===== src/rtl/srcv_pkg.sv =====
// Shared definitions for the sample-rate scheduler.
//   sched_state_t : scheduler FSM states
//   buf_depth_ok  : elaboration-time legality check for the circular buffer length
package srcv_pkg;

    typedef enum logic [2:0] {
        IDLE  = 3'd0,
        FILL  = 3'd1,
        START = 3'd2,
        WAIT  = 3'd3,
        ADV   = 3'd4
    } sched_state_t;

    // The buffer must hold at least two words and fit in the data-RAM address space.
    function automatic bit buf_depth_ok(input int depth, input int addr_w);
        return (depth >= 2) && (depth <= (1 << addr_w));
    endfunction

endpackage


===== src/rtl/smpl_sched_wrptr.sv =====
// Circular write pointer for the scheduler's data buffer.
//   clk, rst : clock, asynchronous active-low reset
//   inc      : advance the pointer by one word (wraps DEPTH-1 -> 0)
//   ptr      : address the next sample will be written to
//   prev     : address of the most recently written sample (ptr-1 modulo DEPTH)
module smpl_sched_wrptr #(
    parameter int ADDR_W = 6,
    parameter int DEPTH  = 64
) (
    input  logic              clk,
    input  logic              rst,
    input  logic              inc,
    output logic [ADDR_W-1:0] ptr,
    output logic [ADDR_W-1:0] prev
);

    // DEPTH need not be a power of two, so wrap explicitly at the last word.
    localparam logic [ADDR_W-1:0] LAST = ADDR_W'(DEPTH - 1);

    always_ff @(posedge clk or negedge rst) begin
        if (!rst) begin
            ptr <= '0;
        end else if (inc) begin
            ptr <= (ptr == LAST) ? '0 : ptr + 1'b1;
        end
    end

    assign prev = (ptr == '0) ? LAST : ptr - 1'b1;

endmodule


===== src/rtl/smpl_sched.sv =====
// Sample-rate scheduler in front of the SRC controller.
// Accepts input samples over valid/ready, writes them into a circular buffer
// through data-RAM port A, and launches one controller run per output sample
// with the polyphase coefficient phase and the address of the newest sample.
// An L/M phase accumulator decides how many new inputs each output needs.
//   clk, rst              : clock, asynchronous active-low reset
//   en                    : run enable
//   cfg_l, cfg_m          : interpolation factor L, decimation factor M
//   s_valid/s_ready/s_data: input sample stream
//   ram_en/ram_wr/ram_addr/ram_wdata : data-RAM port A (writes only)
//   ctrl_start            : one-cycle pulse launching a controller run
//   ctrl_phase, ctrl_base : run arguments, stable from ctrl_start until ctrl_done
//   ctrl_done             : controller finished (single-cycle pulse)
//   busy                  : scheduler not idle
//   cfg_err               : sticky, zero L or M seen at run start
module smpl_sched
    import srcv_pkg::*;
#(
    parameter int DATA_W      = 16,
    parameter int DATA_ADDR_W = 6,
    parameter int BUF_DEPTH   = 64,
    parameter int RATIO_W     = 5
) (
    input  logic                   clk,
    input  logic                   rst,
    input  logic                   en,
    input  logic [RATIO_W-1:0]     cfg_l,
    input  logic [RATIO_W-1:0]     cfg_m,
    input  logic                   s_valid,
    output logic                   s_ready,
    input  logic [DATA_W-1:0]      s_data,
    output logic                   ram_en,
    output logic                   ram_wr,
    output logic [DATA_ADDR_W-1:0] ram_addr,
    output logic [DATA_W-1:0]      ram_wdata,
    output logic                   ctrl_start,
    output logic [RATIO_W-1:0]     ctrl_phase,
    output logic [DATA_ADDR_W-1:0] ctrl_base,
    input  logic                   ctrl_done,
    output logic                   busy,
    output logic                   cfg_err
);

    if (!buf_depth_ok(BUF_DEPTH, DATA_ADDR_W)) begin : g_bad_depth
        $error("smpl_sched: BUF_DEPTH must be in 2..2**DATA_ADDR_W");
    end

    localparam logic [RATIO_W:0] NEED_ONE = (RATIO_W + 1)'(1);

    sched_state_t state, state_nxt;

    logic [RATIO_W-1:0]     l_q, m_q;
    logic [RATIO_W-1:0]     phase;
    logic [RATIO_W:0]       acc;    // phase + M, one bit wider than the phase
    logic [RATIO_W:0]       need;   // samples still required before the next run
    logic [DATA_ADDR_W-1:0] base_q;
    logic [RATIO_W-1:0]     phase_q;
    logic [DATA_ADDR_W-1:0] wr_ptr, wr_prev;

    logic cfg_ok, take, last_take, acc_ge;

    assign cfg_ok    = (cfg_l != '0) && (cfg_m != '0);
    assign take      = (state == FILL) && s_valid;   // s_ready is 1 throughout FILL
    assign last_take = take && (need == NEED_ONE);
    assign acc_ge    = (acc >= {1'b0, l_q});

    smpl_sched_wrptr #(
        .ADDR_W (DATA_ADDR_W),
        .DEPTH  (BUF_DEPTH)
    ) u_wrptr (
        .clk  (clk),
        .rst  (rst),
        .inc  (take),
        .ptr  (wr_ptr),
        .prev (wr_prev)
    );

    // State register
    always_ff @(posedge clk or negedge rst) begin
        if (!rst) state <= IDLE;
        else      state <= state_nxt;
    end

    // Next state. Dropping en only takes effect in FILL/ADV; an issued run is
    // always allowed to complete before returning to IDLE.
    always_comb begin
        state_nxt = state;
        case (state)
            IDLE:    if (en && cfg_ok) state_nxt = FILL;
            FILL: begin
                if (!en)            state_nxt = IDLE;
                else if (last_take) state_nxt = START;
            end
            START:   state_nxt = WAIT;   // a ctrl_done here belongs to no run of ours
            WAIT:    if (ctrl_done) state_nxt = en ? ADV : IDLE;
            ADV: begin
                if (!en)          state_nxt = IDLE;
                else if (!acc_ge) state_nxt = (need == '0) ? START : FILL;
            end
            default: state_nxt = IDLE;
        endcase
    end

    // Configuration, phase accumulator and run-argument holding registers
    always_ff @(posedge clk or negedge rst) begin
        if (!rst) begin
            l_q     <= '0;
            m_q     <= '0;
            phase   <= '0;
            acc     <= '0;
            need    <= NEED_ONE;
            base_q  <= '0;
            phase_q <= '0;
            cfg_err <= 1'b0;
        end else begin
            case (state)
                IDLE: begin
                    if (en) begin
                        if (cfg_ok) begin
                            l_q     <= cfg_l;
                            m_q     <= cfg_m;
                            phase   <= '0;
                            need    <= NEED_ONE;
                            cfg_err <= 1'b0;
                        end else begin
                            cfg_err <= 1'b1;
                        end
                    end
                end
                FILL: begin
                    if (take) need <= need - 1'b1;
                end
                START: begin
                    base_q  <= wr_prev;
                    phase_q <= phase;
                end
                WAIT: begin
                    if (ctrl_done && en) begin
                        acc  <= {1'b0, phase} + {1'b0, m_q};
                        need <= '0;
                    end
                end
                ADV: begin
                    // Serial divide of (phase+M) by L: each subtraction is one more input.
                    if (acc_ge) begin
                        acc  <= acc - {1'b0, l_q};
                        need <= need + 1'b1;
                    end else begin
                        phase <= acc[RATIO_W-1:0];   // acc < L here, so it fits
                    end
                end
                default: ;
            endcase
        end
    end

    // Outputs. Run arguments are driven live during START and held afterwards.
    always_comb begin
        s_ready    = (state == FILL);
        ram_en     = take;
        ram_wr     = take;
        ram_addr   = take ? wr_ptr : '0;
        ram_wdata  = take ? s_data : '0;
        ctrl_start = (state == START);
        ctrl_phase = (state == START) ? phase : phase_q;
        ctrl_base  = (state == START) ? wr_prev : base_q;
        busy       = (state != IDLE);
    end

endmodule


===== config.mk =====
export PLATFORM = ihp-sg13g2
export DESIGN_NAME = smpl_sched
export DESIGN_NICKNAME = d
export VERILOG_FILES = /design/src/rtl/srcv_pkg.sv /design/src/rtl/smpl_sched_wrptr.sv /design/src/rtl/smpl_sched.sv
export SDC_FILE = /design/constraint.sdc
export NUM_CORES = 1
export LEC_CHECK = 0
export ABC_AREA = 1
export ABC_CLOCK_PERIOD_IN_PS = 1400
export BUFFER_PORTS_ARGS = -buffer_cell sg13g2_buf_2
export CAP_MARGIN = 0
export CORE_MARGIN = 20
export CORE_UTILIZATION = 50
export DETAILED_ROUTE_END_ITERATION = 10
export PLACE_DENSITY = 0.85
export SYNTH_ARGS = -nofsm -noshare
export SYNTH_HDL_FRONTEND = slang
export SYNTH_SLANG_ARGS = --single-unit

===== constraint.sdc =====
create_clock -name clk -period 1.4 [get_ports clk]
set_input_delay 0.07 -clock clk [delete_from_list [all_inputs] [get_ports clk]]
set_output_delay 0.07 -clock clk [all_outputs]
set_load 0.005 [all_outputs]

---- Word level (Yosys, flattened, before mapping) ----
Index checks and enable logic that the tools add are counted.
storage, ports and cells
  bits in registers ....................... 48
  input port bits ......................... 31
  output and inout bits ................... 39
  logic and storage cells ................. 82
operators by class
  $add $sub $neg .......................... 6
  $lt $le $gt $ge ......................... 1
  equal/unequal tests ..................... 16
  muxes and demuxes ....................... 29
  reductions and logical operators ........ 20
operators with widths
  kind                                              number
  2-to-1 mux 6 bit                                  11
  one-hot mux 6 bit (4 select lines)                1
  2-to-1 mux 3 bit                                  7
  2-to-1 mux 5 bit                                  4
  2-to-1 mux 16 bit                                 1
  one-hot mux 3 bit (5 select lines)                1
  != test 2 bit, second input constant              7
  adder 6 x 1 -> 6 bit, second input constant       2
  zero test 6 bit                                   2
  one-hot mux 6 bit (2 select lines)                1
  subtractor 6 x 1 -> 6 bit, second input constant  2
  one-hot mux 5 bit (2 select lines)                1
  nonzero test 5 bit                                2
  AND reduction 4 bit                               2
  adder 5 x 5 -> 6 bit                              1
  == test 3 x 2 -> 1 bit, second input constant     2
  == test 6 x 1 -> 1 bit, second input constant     1
  == test 6 bit, second input constant              1
  greater-or-equal comparator 6 x 5 -> 1 bit        1
  AND reduction 3 bit                               2
  AND reduction 6 bit                               1
  subtractor 6 x 5 -> 6 bit                         1
  logical AND 1 bit                                 5
  nonzero test 2 bit                                2
  other kinds (11)                                  11

---- Depth between registers and ports, before layout ----
Gate-level depths: netlist of run 1.
  depth in word-level cells ............... 6
  depth in mapped cells ................... 14
  depth with buffers taken out ............ 14

---- Hierarchy ----
Synthesis of run 1 repeated with hierarchy kept, for this count alone.
second synthesis, totals
  cells, all modules ...................... 344
  area total of the unflattened synthesis .. 5027.6 um^2
modules (own cells, without submodules)
  module            instances  cells each  area each (um^2)
  smpl_sched        1          309         4448.8
  smpl_sched_wrptr  1          35          578.8

---- Worst setup path after synthesis of run 1 ----
Ideal clock, no wire load.
  kind .................................... register -> register
  from .................................... register l_q[0]
  to ...................................... register need[4]
  arrival time ............................ 1.032 ns
  required time ........................... 1.281 ns
  slack ................................... 0.248 ns
  cell stages (with the launch flop) ...... 14
  period minus slack after synthesis ...... 1.152 ns
  path through ............................ dfrbpq_1 inv_2 nor2_2 o21ai_1 nand2_2 nand2_2 nand2_1 nand2_2 nand2_2 nand4_1 nand2_1 nor2b_2 nand2b_1 nand2_1
on the way
  word-level cells in the longest chain between the ends .. 3
RTL lines
  item                                        line               source
  start, declared                             smpl_sched.sv:52   logic [RATIO_W-1:0] l_q, m_q;
  start signal, assigned                      smpl_sched.sv:120  l_q <= cfg_l;
  greater-or-equal comparator 6 x 5 -> 1 bit  smpl_sched.sv:65   assign acc_ge = (acc >= {1'b0, l_q});
  != test 2 bit (no line)                     n/a
  AND reduction 6 bit (no line)               n/a
  end signal, assigned                        smpl_sched.sv:131  if (take) need <= need - 1'b1;
  end signal, assigned                        smpl_sched.sv:147  need <= need + 1'b1;
  end, declared                               smpl_sched.sv:55   logic [RATIO_W:0] need;
Every way passes these cells.
A chain may end at the register's enable or synchronous reset.

---- Worst setup path after layout of run 1 ----
  from .................................... register l_q[0]
  to ...................................... register acc[4]
on the way
  word-level cells in the longest chain between the ends .. 3
RTL lines
  item                                                                                     line                                 source
  subtractor 6 x 5 -> 6 bit or greater-or-equal comparator 6 x 5 -> 1 bit (tied branches)  smpl_sched.sv:146, smpl_sched.sv:65
  2-to-1 mux 6 bit or != test 2 bit (tied branches)                                        n/a
  one-hot mux 6 bit (2 select lines) or AND reduction 3 bit (tied branches)                n/a
  end signal, assigned                                                                     smpl_sched.sv:139                    acc <= {1'b0, phase} + {1'b0, m_q};
  end signal, assigned                                                                     smpl_sched.sv:146                    acc <= acc - {1'b0, l_q};
  end, declared                                                                            smpl_sched.sv:54                     logic [RATIO_W:0] acc;
Parallel ways exist; a longest one is shown, timed or not. The select of a mux whose other input is x is not followed.

==> summary.txt, run 1 <==
Outcome
  • Status: complete, no violations

Hold path
  • WHS Path Cells: 3
  • Worst Hold Class: in -> reg
  • Worst Hold End: l_q[0]
  • Hold_sp: cfg_l[0]

Place
  • Final HPWL DP: roughly 8600 um
  • IO Port Bufs: a little under 70
  • Post-DP Area: around 5700 sq um
  • GPL Wtd Cong: 0.5964

Timing
  • Max frequency: between 700 and 800 MHz
  • RSZ-0062 raised after global routing: yes
  • Final hold vios: 0
  • Period utilization: a little over nine tenths
  • Final Max Slew Viols: 0
  • Max-fanout violation count: 0
  • Worst Skew: 8.470 ps
  • Crit path time final: about 1400 ps
  • Hold slack: 24.74 ps
  • Least-Margin Pin Slew: between 200 and 250 ps
  • Final setup violation count: 0
  • Rel. slew slack: about nine tenths

Floorplanning
  • Starting Density: 52.93%
  • Io pins: 70
  • Core box area: about 9400 sq um
  • Vert. Die Dim: ~140 um
  • Std-Cell Rows: 25
  • Die area: 19510 sq um
  • Tap Cells: 0
  • Die Width: roughly 140 um

Drt
  • Drc violations: 0
  • Vias per inst: 5.667
  • DRT Pass-1 Iters: 4
  • Routed Antenna Nets: 0
  • Via count: around 2600
  • Final wirelength: 10640 um
  • DRT iter0 DRCs: ~160
  • Routed WL per cell: ~23 um

Synthesis
  • Distinct cells, synth: 24
  • Largest area contributor in the netlist: dfrbpq_1
  • Post-Syn Instances: between 300 and 400
  • Sequential area share after synthesis: 47.32%
  • Mapped cell area: ~5000 sq um
  • Synth area leaders: dfrbpq_1, nand2_1, nor2b_1, o21ai_1, nor2_1
  • Synth Register Bits: 48
  • Synth warnings: 1
  • Post-synth top area share: between 40% and 50%
  • Synth Net Count: about 380
  • Synthesized area per cell: ~14 sq um

Global route
  • Metal2 GRT Util: between 10% and 20%
  • Top Usage Layer GRT: Metal2
  • Gr ovfl total: 0
  • Largest net degree at the start of global routing: 9
  • Gr usage total: 7.209%
  • First-pass GRT wire length: between 15000 and 20000 um
  • Vias in the first global route: between 2000 and 3000
  • Initial antenna violation count: 0
  • Metal4 usage: 0.1439%
  • GRT Metal3 Usage: a little over a tenth

Layout
  • Final core utilization: roughly 65%
  • Layout fillers: between 400 and 500
  • Final instance area: 6064 sq um
  • Area growth from synthesis to layout: 22.02%
  • ANT cells: 0
  • Layout cell share with drive strength beyond 1: around 25%
  • Final-stage net count: 489

Power and ir drop
  • Sw Share: a little under a third
  • Pwr/cell area: 907.1 nW/um^2
  • Int Power: 3.787 mW
  • Clock power share: a little under a tenth
  • Net switching power: 1.713 mW
  • Pwr Total: 5.500 mW
  • Sequential share of power: roughly half
  • Leak Pwr: roughly 250 nW
  • Maximum vdd drop: 0.009886 V
  • Gate power share: between 30% and 40%

Worst setup path
  • Cell family with most CP delay: simple AND/OR/NAND/NOR gates
  • Nature of the critical path startpoint: flip-flop
  • Most frequent cell on the critical path: nand2_2
  • Crit-path max cell delay: about 190 ps
  • Bufs and invs on worst path: 3
  • Critical Path RT: roughly 1500 ps
  • Reg-to-Reg End: acc[4]
  • Peak fanout along the critical path: 6
  • Critical path class: reg -> reg
  • Endpoint type of the worst setup path: flip-flop
  • Reg-to-reg startpoint: l_q[0]
  • Crit-path cells: inv_2 -> nor2_2 -> o21ai_1 -> nand2_2 -> nand2_2 -> nand2_2 -> nand2_2 -> nand2_2 -> nand4_1 -> buf_2 -> nand3_1 -> buf_8 -> nand2_1 -> nand2_2
  • Cell depth of the worst flop-to-flop path: 14
  • Slowest CP cell: dfrbpq_1
  • Worst path arrival time: between 1000 and 1500 ps
  • Reg2Reg Setup Slack: 20 ps

Clock network
  • CTS max path bufs: 2
  • Reg clk slew, reported paths: around 50 ps
  • Clock insertion delay at the later pin of the skew report: approximately 230 ps
  • Clk sinks: 48
  • CTS tree: built
  • Root buffer cell: buf_4
  • CTS Buf Count: 9
  • H-tree Lvls: 3

Run
  • Max cap viols: 0
sequential cells by signal (all words and copies together) (netlist names):
| name | cells |
|---|---|
| u_wrptr.ptr | 6 |
| cfg_err | 1 |
| phase_q | 5 |
| phase | 5 |
| state | 3 |
| l_q | 5 |
| m_q | 5 |
| need | 6 |
| base_q | 6 |
| acc | 6 |
what timing repair did:
item,CTS,global route
setup buffers,2,12
endpoints found under the setup margin,20,36
hold endpoints to repair,1,0
pin swaps,2,6
hold buffers,1,0
resized for setup,1,22
placed cells by master (no fill, tap or decap), types with 4 or more instances in the layout:
| master | netlist | layout |
|---|---|---|
| nand3_1 | 13 | 13 |
| a21oi_1 | 20 | 20 |
| mux2_1 | 11 | 11 |
| xor2_1 | 4 | 4 |
| nand2b_1 | 6 | 6 |
| nor2_1 | 33 | 30 |
| buf_4 | 0 | 10 |
| nor2_2 | 2 | 5 |
| buf_1 | 5 | 29 |
| nand2_2 | 5 | 15 |
| o21ai_1 | 27 | 27 |
| buf_2 | 1 | 73 |
| nor2b_1 | 27 | 27 |
| inv_1 | 32 | 31 |
| nand2_1 | 80 | 70 |
| xnor2_1 | 15 | 15 |
| dfrbpq_1 | 48 | 45 |
cells in the mapped netlist:
cell type	count
a21o_1	1
a21oi_1	20
a22oi_1	3
and2_1	1
buf_1	5
buf_2	1
dfrbpq_1	48
inv_1	32
inv_2	3
mux2_1	11
nand2_1	80
nand2_2	5
nand2b_1	6
nand3_1	13
nand4_1	2
nor2_1	33
nor2_2	2
nor2b_1	27
nor2b_2	2
nor3_1	3
nor4_1	3
o21ai_1	27
xnor2_1	15
xor2_1	4
tightest hold or removal path, stage by stage:
cell and delay, ps:
buf_2 60, nor2_1 60, a21oi_1 30
logic make-up (layout without fill, tap and decap cells):
logic type	after synthesis	in the layout	share of synthesized area [%]
xor gates and xnor gates	19	19	5.550
muxes	11	11	4.016
AOI/OAI and AO/OA	51	51	9.490
DFF	48	48	47.32
and+or+nand+nor	177	177	28.77
buffers and inverters	41	150	4.856
power groups by stage:
stage	combinational, mW	clock (mW)	sequential, mW
2_1_floorplan	1.31	0	2.78
3_3_place_gp	1.85	0	2.84
3_5_place_dp	1.94	0	2.85
4_1_cts	1.96	0.537	2.83
5_1_grt	2.35	0.576	2.89
6_report	2.13	0.526	2.85
routing by layer:
layer / wire, um / up-vias / share of wire, %
Metal5: 0 / - / 0
Metal4: 417 / 0 / 3.9
Metal1: - / 1370 / -
Metal2: 5995 / 1139 / 56
Metal3: 4229 / 75 / 40
cell type report:
| type | count | area (sq um) | area share, % |
|---|---|---|---|
| clock buffers | 9 | 130.6 | 2.154 |
| inverters | 35 | 201.4 | 3.321 |
| repair buffers | 106 | 950.7 | 15.68 |
| multi-input cells | 258 | 2424 | 39.98 |
| flip-flops and latches | 48 | 2357 | 38.87 |
worst max path at each step:
stage                         end  slack [ps]  cells after the start  startpoint
after floorplan           need[4]         250                     13      l_q[0]
after global placement     acc[1]          90                     11      acc[0]
after detailed placement   acc[1]          20                     11      acc[1]
after CTS                  acc[4]           2                     11      acc[1]
after global routing       acc[4]         -60                     15      l_q[0]
final                      acc[4]          20                     14      l_q[0]
through the flow:
step / setup slack (ps) / std cells / TNS (ps)
final: 18.92 / 456 / 0
after global routing: -62.87 / 456 / -295.9
after CTS: 1.843 / 444 / 0
after detailed placement: 18.22 / 432 / 0
after global placement: 94.16 / 432 / 0
after floorplan: 248.5 / 347 / 0
(Power assumes the default switching activity.)
==> run 2: changes to the inputs <==
--- a/config.mk
+++ b/config.mk
@@ -12,7 +12,7 @@
 export CORE_MARGIN = 20
 export CORE_UTILIZATION = 50
 export DETAILED_ROUTE_END_ITERATION = 10
-export PLACE_DENSITY = 0.85
+export PLACE_DENSITY = 0.76
 export SYNTH_ARGS = -nofsm -noshare
 export SYNTH_HDL_FRONTEND = slang
 export SYNTH_SLANG_ARGS = --single-unit
==> run 2 against run 1 <==
Sequential cell count unchanged. Combinational power shrank 4%. Hold slack lost 4.7 ps. Total power is 1.8% lower. Sequential power about the same. Largest cell class unchanged. Largest power group unchanged.
==> summary.txt, run 2 (same netlist as run 1, synthesis figures left out) <==
Floorplanning
  • Io pins: 70 (unchanged)
  • Std-Cell Rows: 25 (unchanged)
  • Core box area: 9390 sq um (unchanged)
  • Tap Cells: 0 (unchanged)
  • Starting Density: 52.93% (unchanged)
  • Die Width: 139.7 um (unchanged)
  • Die area: 19510 sq um (unchanged)
  • Vert. Die Dim: 139.7 um (unchanged)

Place
  • GPL Wtd Cong: 0.6020 (+0.94%)
  • IO Port Bufs: 69 (unchanged)
  • Post-DP Area: 5721 sq um (+0.16%)
  • Final HPWL DP: 8163 um (-4.8%)
  • Cells after DPL: 432 (unchanged)

Worst setup path
  • Reg-to-Reg End: need[5]
  • Worst path arrival time: 1410 ps (-80 ps)
  • Cell depth of the worst flop-to-flop path: 14 (unchanged)
  • Reg-to-reg startpoint: l_q[1]
  • Critical path class: reg -> reg
  • Critical Path RT: 1520 ps (about the same)
  • Endpoint type of the worst setup path: flip-flop
  • Peak fanout along the critical path: 6 (unchanged)
  • Reg2Reg Setup Slack: 110 ps (+90 ps)
  • Nature of the critical path startpoint: flip-flop

Clock network
  • Root buffer cell: buf_4
  • Clock insertion delay at the later pin of the skew report: 230 ps (about the same)
  • Clk sinks: 48 (unchanged)
  • CTS Buf Count: 9 (unchanged)
  • CTS max path bufs: 2 (unchanged)
  • CTS tree: built
  • Reg clk slew, reported paths: 50 ps (about the same)
  • H-tree Lvls: 3 (unchanged)

Timing
  • Period utilization: 92.36% (-6.3 points)
  • Setup TNS: 0 ps (unchanged)
  • Final hold vios: 0 (unchanged)
  • Max frequency: 773.3 MHz (+6.8%)
  • Max-fanout violation count: 0 (unchanged)
  • Final setup violation count: 0 (unchanged)
  • Rel. slew slack: 90.87% (about the same)
  • Least-Margin Pin Slew: 228.8 ps (-1.408 ps)
  • Final Max Slew Viols: 0 (unchanged)
  • Crit path time final: 1293 ps (-88.00 ps)
  • Worst Skew: 6.751 ps (-1.719 ps)

Layout
  • Layout fillers: 504 (+9.6%)
  • Final core utilization: 63.67% (-0.91 points)
  • ANT cells: 0 (unchanged)
  • Final-stage net count: 484 (-1.0%)
  • Area occupied by multi-input gates: 2402 sq um (-0.90%)
  • Layout cell share with drive strength beyond 1: 24.61% (-0.39 points)
  • Final Non-Filler Cells: 451 (-1.1%)
  • Reg area: 2359 sq um (about the same)
  • Commonest non-fill, non-tap cells in the layout: buf_2, nand2_1, dfrbpq_1
  • Area growth from synthesis to layout: 20.30%
  • Leading cell type in the layout, fill and taps excluded: buf_2
  • Final instance area: 5978 sq um (-1.4%)

Drt
  • DRT iter0 DRCs: 107 (-31%)
  • Routed WL per cell: 22.36 um (-4.2%)
  • Vias per inst: 5.627 (-0.69%)
  • Metal4 WL: 242 um (-42%)
  • DRT Pass-1 Iters: 4 (unchanged)
  • Drc violations: 0 (unchanged)
  • Metal2 wire length: 5491 um (-8.4%)
  • Routed Antenna Nets: 0 (unchanged)
  • Final wirelength: 10080 um (-5.2%)
  • DR WL Metal3: 4351 um (+2.9%)
  • Top Metal Used: Metal4
  • Via count: 2538 (-1.8%)

Global route
  • Largest net degree at the start of global routing: 9 (unchanged)
  • Gr usage total: 7.126% (-0.083 points)
  • First-pass GRT wire length: 15860 um (-0.81%)
  • Gr ovfl total: 0 (unchanged)
  • Vias in the first global route: 2606 (+2.9%)
  • Initial antenna violation count: 0 (unchanged)

Hold path
  • Worst Hold End: l_q[0]
  • Hold_sp: cfg_l[0]
  • WHS Path Cells: 3 (unchanged)
  • Worst Hold Class: in -> reg

Power and ir drop
  • Pwr/cell area: 903.6 nW/um^2 (-0.39%)
  • Maximum vdd drop: 0.008236 V (-17%)
  • Pwr Total: 5.402 mW (-1.8%)
  • Leak Pwr: 246.6 nW (-0.99%)

Run
  • Max cap viols: 0 (unchanged)

Outcome
  • Status: complete, no violations
[run 2: cell count changes in the layout (fill, tap and decap cells not counted), sizes merged]
cell | before | now
buf | 114 | 109
[run 2: how the worst max path moves through the flow]
stage                                to  slack [ps]     start  depth (start not counted)
final                           need[5]         110    l_q[1]                         14
after global routing           state[1]         -20    l_q[0]                         13
after CTS                 ram_wdata[11]          20  state[0]                          9
after detailed placement         acc[4]          60    acc[0]                         11
after global placement           acc[0]         100    acc[0]                         11
after floorplan                 need[4]         250    l_q[0]                         13
[run 2: through the flow]
step                worst slack, ps  hold slack [ps]
floorplan                     248.5            151.8
global placement              97.61            228.7
detailed placement            62.11            235.6
CTS                           17.97            10.18
global route                 -21.15            19.55
finish                        106.9            19.99
[run 2: per-layer routing]
| metal | GRT usage (%) | vias up |
|---|---|---|
| Metal1 | - | 1354 |
| Metal2 | 18.08 | 1133 |
| Metal3 | 11.20 | 51 |
| Metal4 | 0.09590 | 0 |
| Metal5 | 0 | - |
[run 2: worst max-delay path, cell delays in order, from the launching register on]
cell and delay, ps:
dfrbpq_2 190, inv_1 50, nor2_2 40, o21ai_1 140
nand2_2 80, nand2_2 50, nand2_2 50, nand2_2 40
nand2_2 50, nand4_1 50, buf_4 110, nand2_2 60
nor2b_2 150, nand2_1 90, nand2_1 40
[run 2: layout make-up]
class                           instances  area share, %
Sequential cell                        48          39.45
Timing Repair Buffer                  101          14.90
Clock buffer                            9          2.185
Multi-Input combinational cell        258          40.18
Inverter                               35          3.278
[run 2: power by group]
group          switching, mW  total (mW)  internal, mW
clock network          0.287       0.524         0.236
logic                   1.12        2.04         0.921
registers              0.257        2.83          2.58
total                   1.67        5.40          3.74
[run 2: what timing repair did]
action | in CTS | in global routing
gates cloned | 0 | 0
hold endpoints to repair | 1 | 0
endpoints found under the setup margin | 18 | 39
hold buffers | 1 | 0
pin swaps | 1 | 3
resized for setup | 1 | 12
setup buffers | 1 | 8
==> run 3: changes to the inputs <==
--- a/config.mk
+++ b/config.mk
@@ -13,6 +13,7 @@
 export CORE_UTILIZATION = 50
 export DETAILED_ROUTE_END_ITERATION = 10
 export PLACE_DENSITY = 0.76
+export RECOVER_POWER = 50
 export SYNTH_ARGS = -nofsm -noshare
 export SYNTH_HDL_FRONTEND = slang
 export SYNTH_SLANG_ARGS = --single-unit
==> run 3 against run 2 <==
Via count is essentially flat. Critical path depth did not move. Combinational power hardly changed. Highest routed layer unchanged. Largest cell class unchanged. Non-clock buffer count stayed put. Critical path type unchanged. Sequential cell count unchanged. Clock power is essentially flat.
==> summary.txt, run 3 (same netlist as run 1, synthesis figures left out) <==
Hold path
  • Hold_sp: cfg_l[0]
  • Worst Hold Class: in -> reg

Timing
  • Rel. slew slack: 90.87% (about the same)
  • Least-Margin Pin Slew: 228.9 ps (+0.09775 ps)
  • Max-fanout violation count: 0 (unchanged)
  • Worst Skew: 6.753 ps (+0.002230 ps)
  • Crit path time final: 1293 ps (unchanged)
  • Max frequency: 773.3 MHz (unchanged)
  • Period utilization: 92.36% (unchanged)
  • Final setup violation count: 0 (unchanged)
  • Final hold vios: 0 (unchanged)
  • Final Max Slew Viols: 0 (unchanged)
  • Hold slack: 19.99 ps (unchanged)

Floorplanning
  • Core box area: 9390 sq um (unchanged)
  • Die area: 19510 sq um (unchanged)
  • Std-Cell Rows: 25 (unchanged)
  • Vert. Die Dim: 139.7 um (unchanged)
  • Tap Cells: 0 (unchanged)
  • Io pins: 70 (unchanged)
  • Die Width: 139.7 um (unchanged)
  • Starting Density: 52.93% (unchanged)

Layout
  • Layout fillers: 504 (unchanged)
  • Leading cell type in the layout, fill and taps excluded: nand2_1
  • Area growth from synthesis to layout: 20.12%
  • Layout cell share with drive strength beyond 1: 23.50% (-1.1 points)
  • Final-stage net count: 484 (unchanged)
  • ANT cells: 0 (unchanged)
  • Final Non-Filler Cells: 451 (unchanged)
  • Commonest non-fill, non-tap cells in the layout: nand2_1, buf_2, dfrbpq_1
  • Final core utilization: 63.57% (-0.097 points)

Drt
  • Top Metal Used: Metal4
  • Metal4 WL: 238 um (-1.7%)
  • DR WL Metal3: 4361 um (+0.23%)
  • DRT Pass-1 Iters: 4 (unchanged)
  • Via count: 2539 (+0.039%)
  • Final wirelength: 10080 um (about the same)
  • DRT iter0 DRCs: 112 (+4.7%)
  • Routed Antenna Nets: 0 (unchanged)
  • Routed WL per cell: 22.34 um (about the same)
  • Vias per inst: 5.630 (about the same)
  • Drc violations: 0 (unchanged)
  • Metal2 wire length: 5475 um (-0.29%)

Clock network
  • CTS Buf Count: 9 (unchanged)
  • Root buffer cell: buf_4
  • CTS max path bufs: 2 (unchanged)
  • H-tree Lvls: 3 (unchanged)
  • Reg clk slew, reported paths: 50 ps (about the same)
  • Clock insertion delay at the later pin of the skew report: 230 ps (about the same)
  • CTS tree: built
  • Clk sinks: 48 (unchanged)

Run
  • Max cap viols: 0 (unchanged)

Power and ir drop
  • Maximum vdd drop: 0.008236 V (about the same)
  • Pwr Total: 5.397 mW (about the same)
  • Leak Pwr: 247.0 nW (+0.18%)
  • Pwr/cell area: 904.1 nW/um^2 (about the same)

Worst setup path
  • Critical path class: reg -> reg
  • CP startpoint: l_q[1]
  • Nature of the critical path startpoint: flip-flop
  • Reg-to-Reg End: need[5]
  • Reg-to-reg startpoint: l_q[1]
  • Worst setup path end: need[5]
  • Endpoint type of the worst setup path: flip-flop
  • Peak fanout along the critical path: 6 (unchanged)
  • Cell depth of the worst flop-to-flop path: 14 (unchanged)
  • Reg2Reg Setup Slack: 110 ps (about the same)
  • Critical Path RT: 1520 ps (about the same)
  • Worst path arrival time: 1410 ps (about the same)

Place
  • GPL Wtd Cong: 0.6020 (unchanged)
  • Final HPWL DP: 8163 um (unchanged)
  • Cells after DPL: 432 (unchanged)
  • IO Port Bufs: 69 (unchanged)

Global route
  • Initial antenna violation count: 0 (unchanged)
  • Vias in the first global route: 2606 (unchanged)
  • Largest net degree at the start of global routing: 9 (unchanged)
  • Gr ovfl total: 0 (unchanged)
  • First-pass GRT wire length: 15860 um (unchanged)
  • Gr usage total: 7.126% (unchanged)

Outcome
  • Status: complete, no violations
run 3: changes by cell type in the layout (fill, tap and decap cells not counted):
cell   previous run  this run
buf_2            78        73
buf_1            21        26
run 3: worst max-delay path: stages, from the launching register on:
cell	delay [ps]
dfrbpq_2	190
inv_1	50
nor2_2	40
o21ai_1	140
nand2_2	80
nand2_2	50
nand2_2	50
nand2_2	40
nand2_2	50
nand4_1	50
buf_4	110
nand2_2	60
nor2b_2	150
nand2_1	90
nand2_1	40
run 3: power by group:
| part | internal, mW | switching [mW] |
|---|---|---|
| sequential | 2.58 | 0.257 |
| combinational | 0.917 | 1.12 |
| clock | 0.236 | 0.287 |
| total | 3.73 | 1.67 |
run 3: stage by stage:
step | TNS, ps | cell area, sq um | worst slack (ps)
floorplan | 0 | 4970 | 248.5
global placement | 0 | 5721 | 97.61
detailed placement | 0 | 5721 | 62.11
CTS | 0 | 5879 | 17.97
global route | -45.31 | 5969 | -21.15
finish | 0 | 5969 | 106.9
run 3: worst min path at each step:
stage | cells past startpoint | end
3_3_place_gp | 2 | state[1]
4_1_cts | 3 | l_q[0]
3_5_place_dp | 2 | state[1]
5_1_grt | 2 | l_q[2]
6_report | 3 | l_q[0]
2_1_floorplan | 1 | state[1]
run 3: area by class of cell:
type | count | area [sq um] | share of cell area (%)
sequential | 48 | 2359 | 39.51
multi-input combinational | 258 | 2402 | 40.24
clock buffer | 9 | 130.6 | 2.188
inverter | 35 | 196.0 | 3.283
timing repair buffer | 101 | 881.8 | 14.77
run 3: routing by layer:
metal | vias to the layer above | global-route usage [%]
Metal2 | 1136 | 18.08
Metal1 | 1354 | -
Metal3 | 49 | 11.20
Metal5 | - | 0
Metal4 | 0 | 0.09590
run 3: repair_timing:
| item | CTS | global route |
|---|---|---|
| pin swaps | 1 | 3 |
| gates cloned | 0 | 0 |
| gates resized for setup | 1 | 12 |
| endpoints found under the hold margin | 1 | 0 |
| hold buffers | 1 | 0 |
| endpoints found under the setup margin | 18 | 39 |
| setup buffers | 1 | 8 |
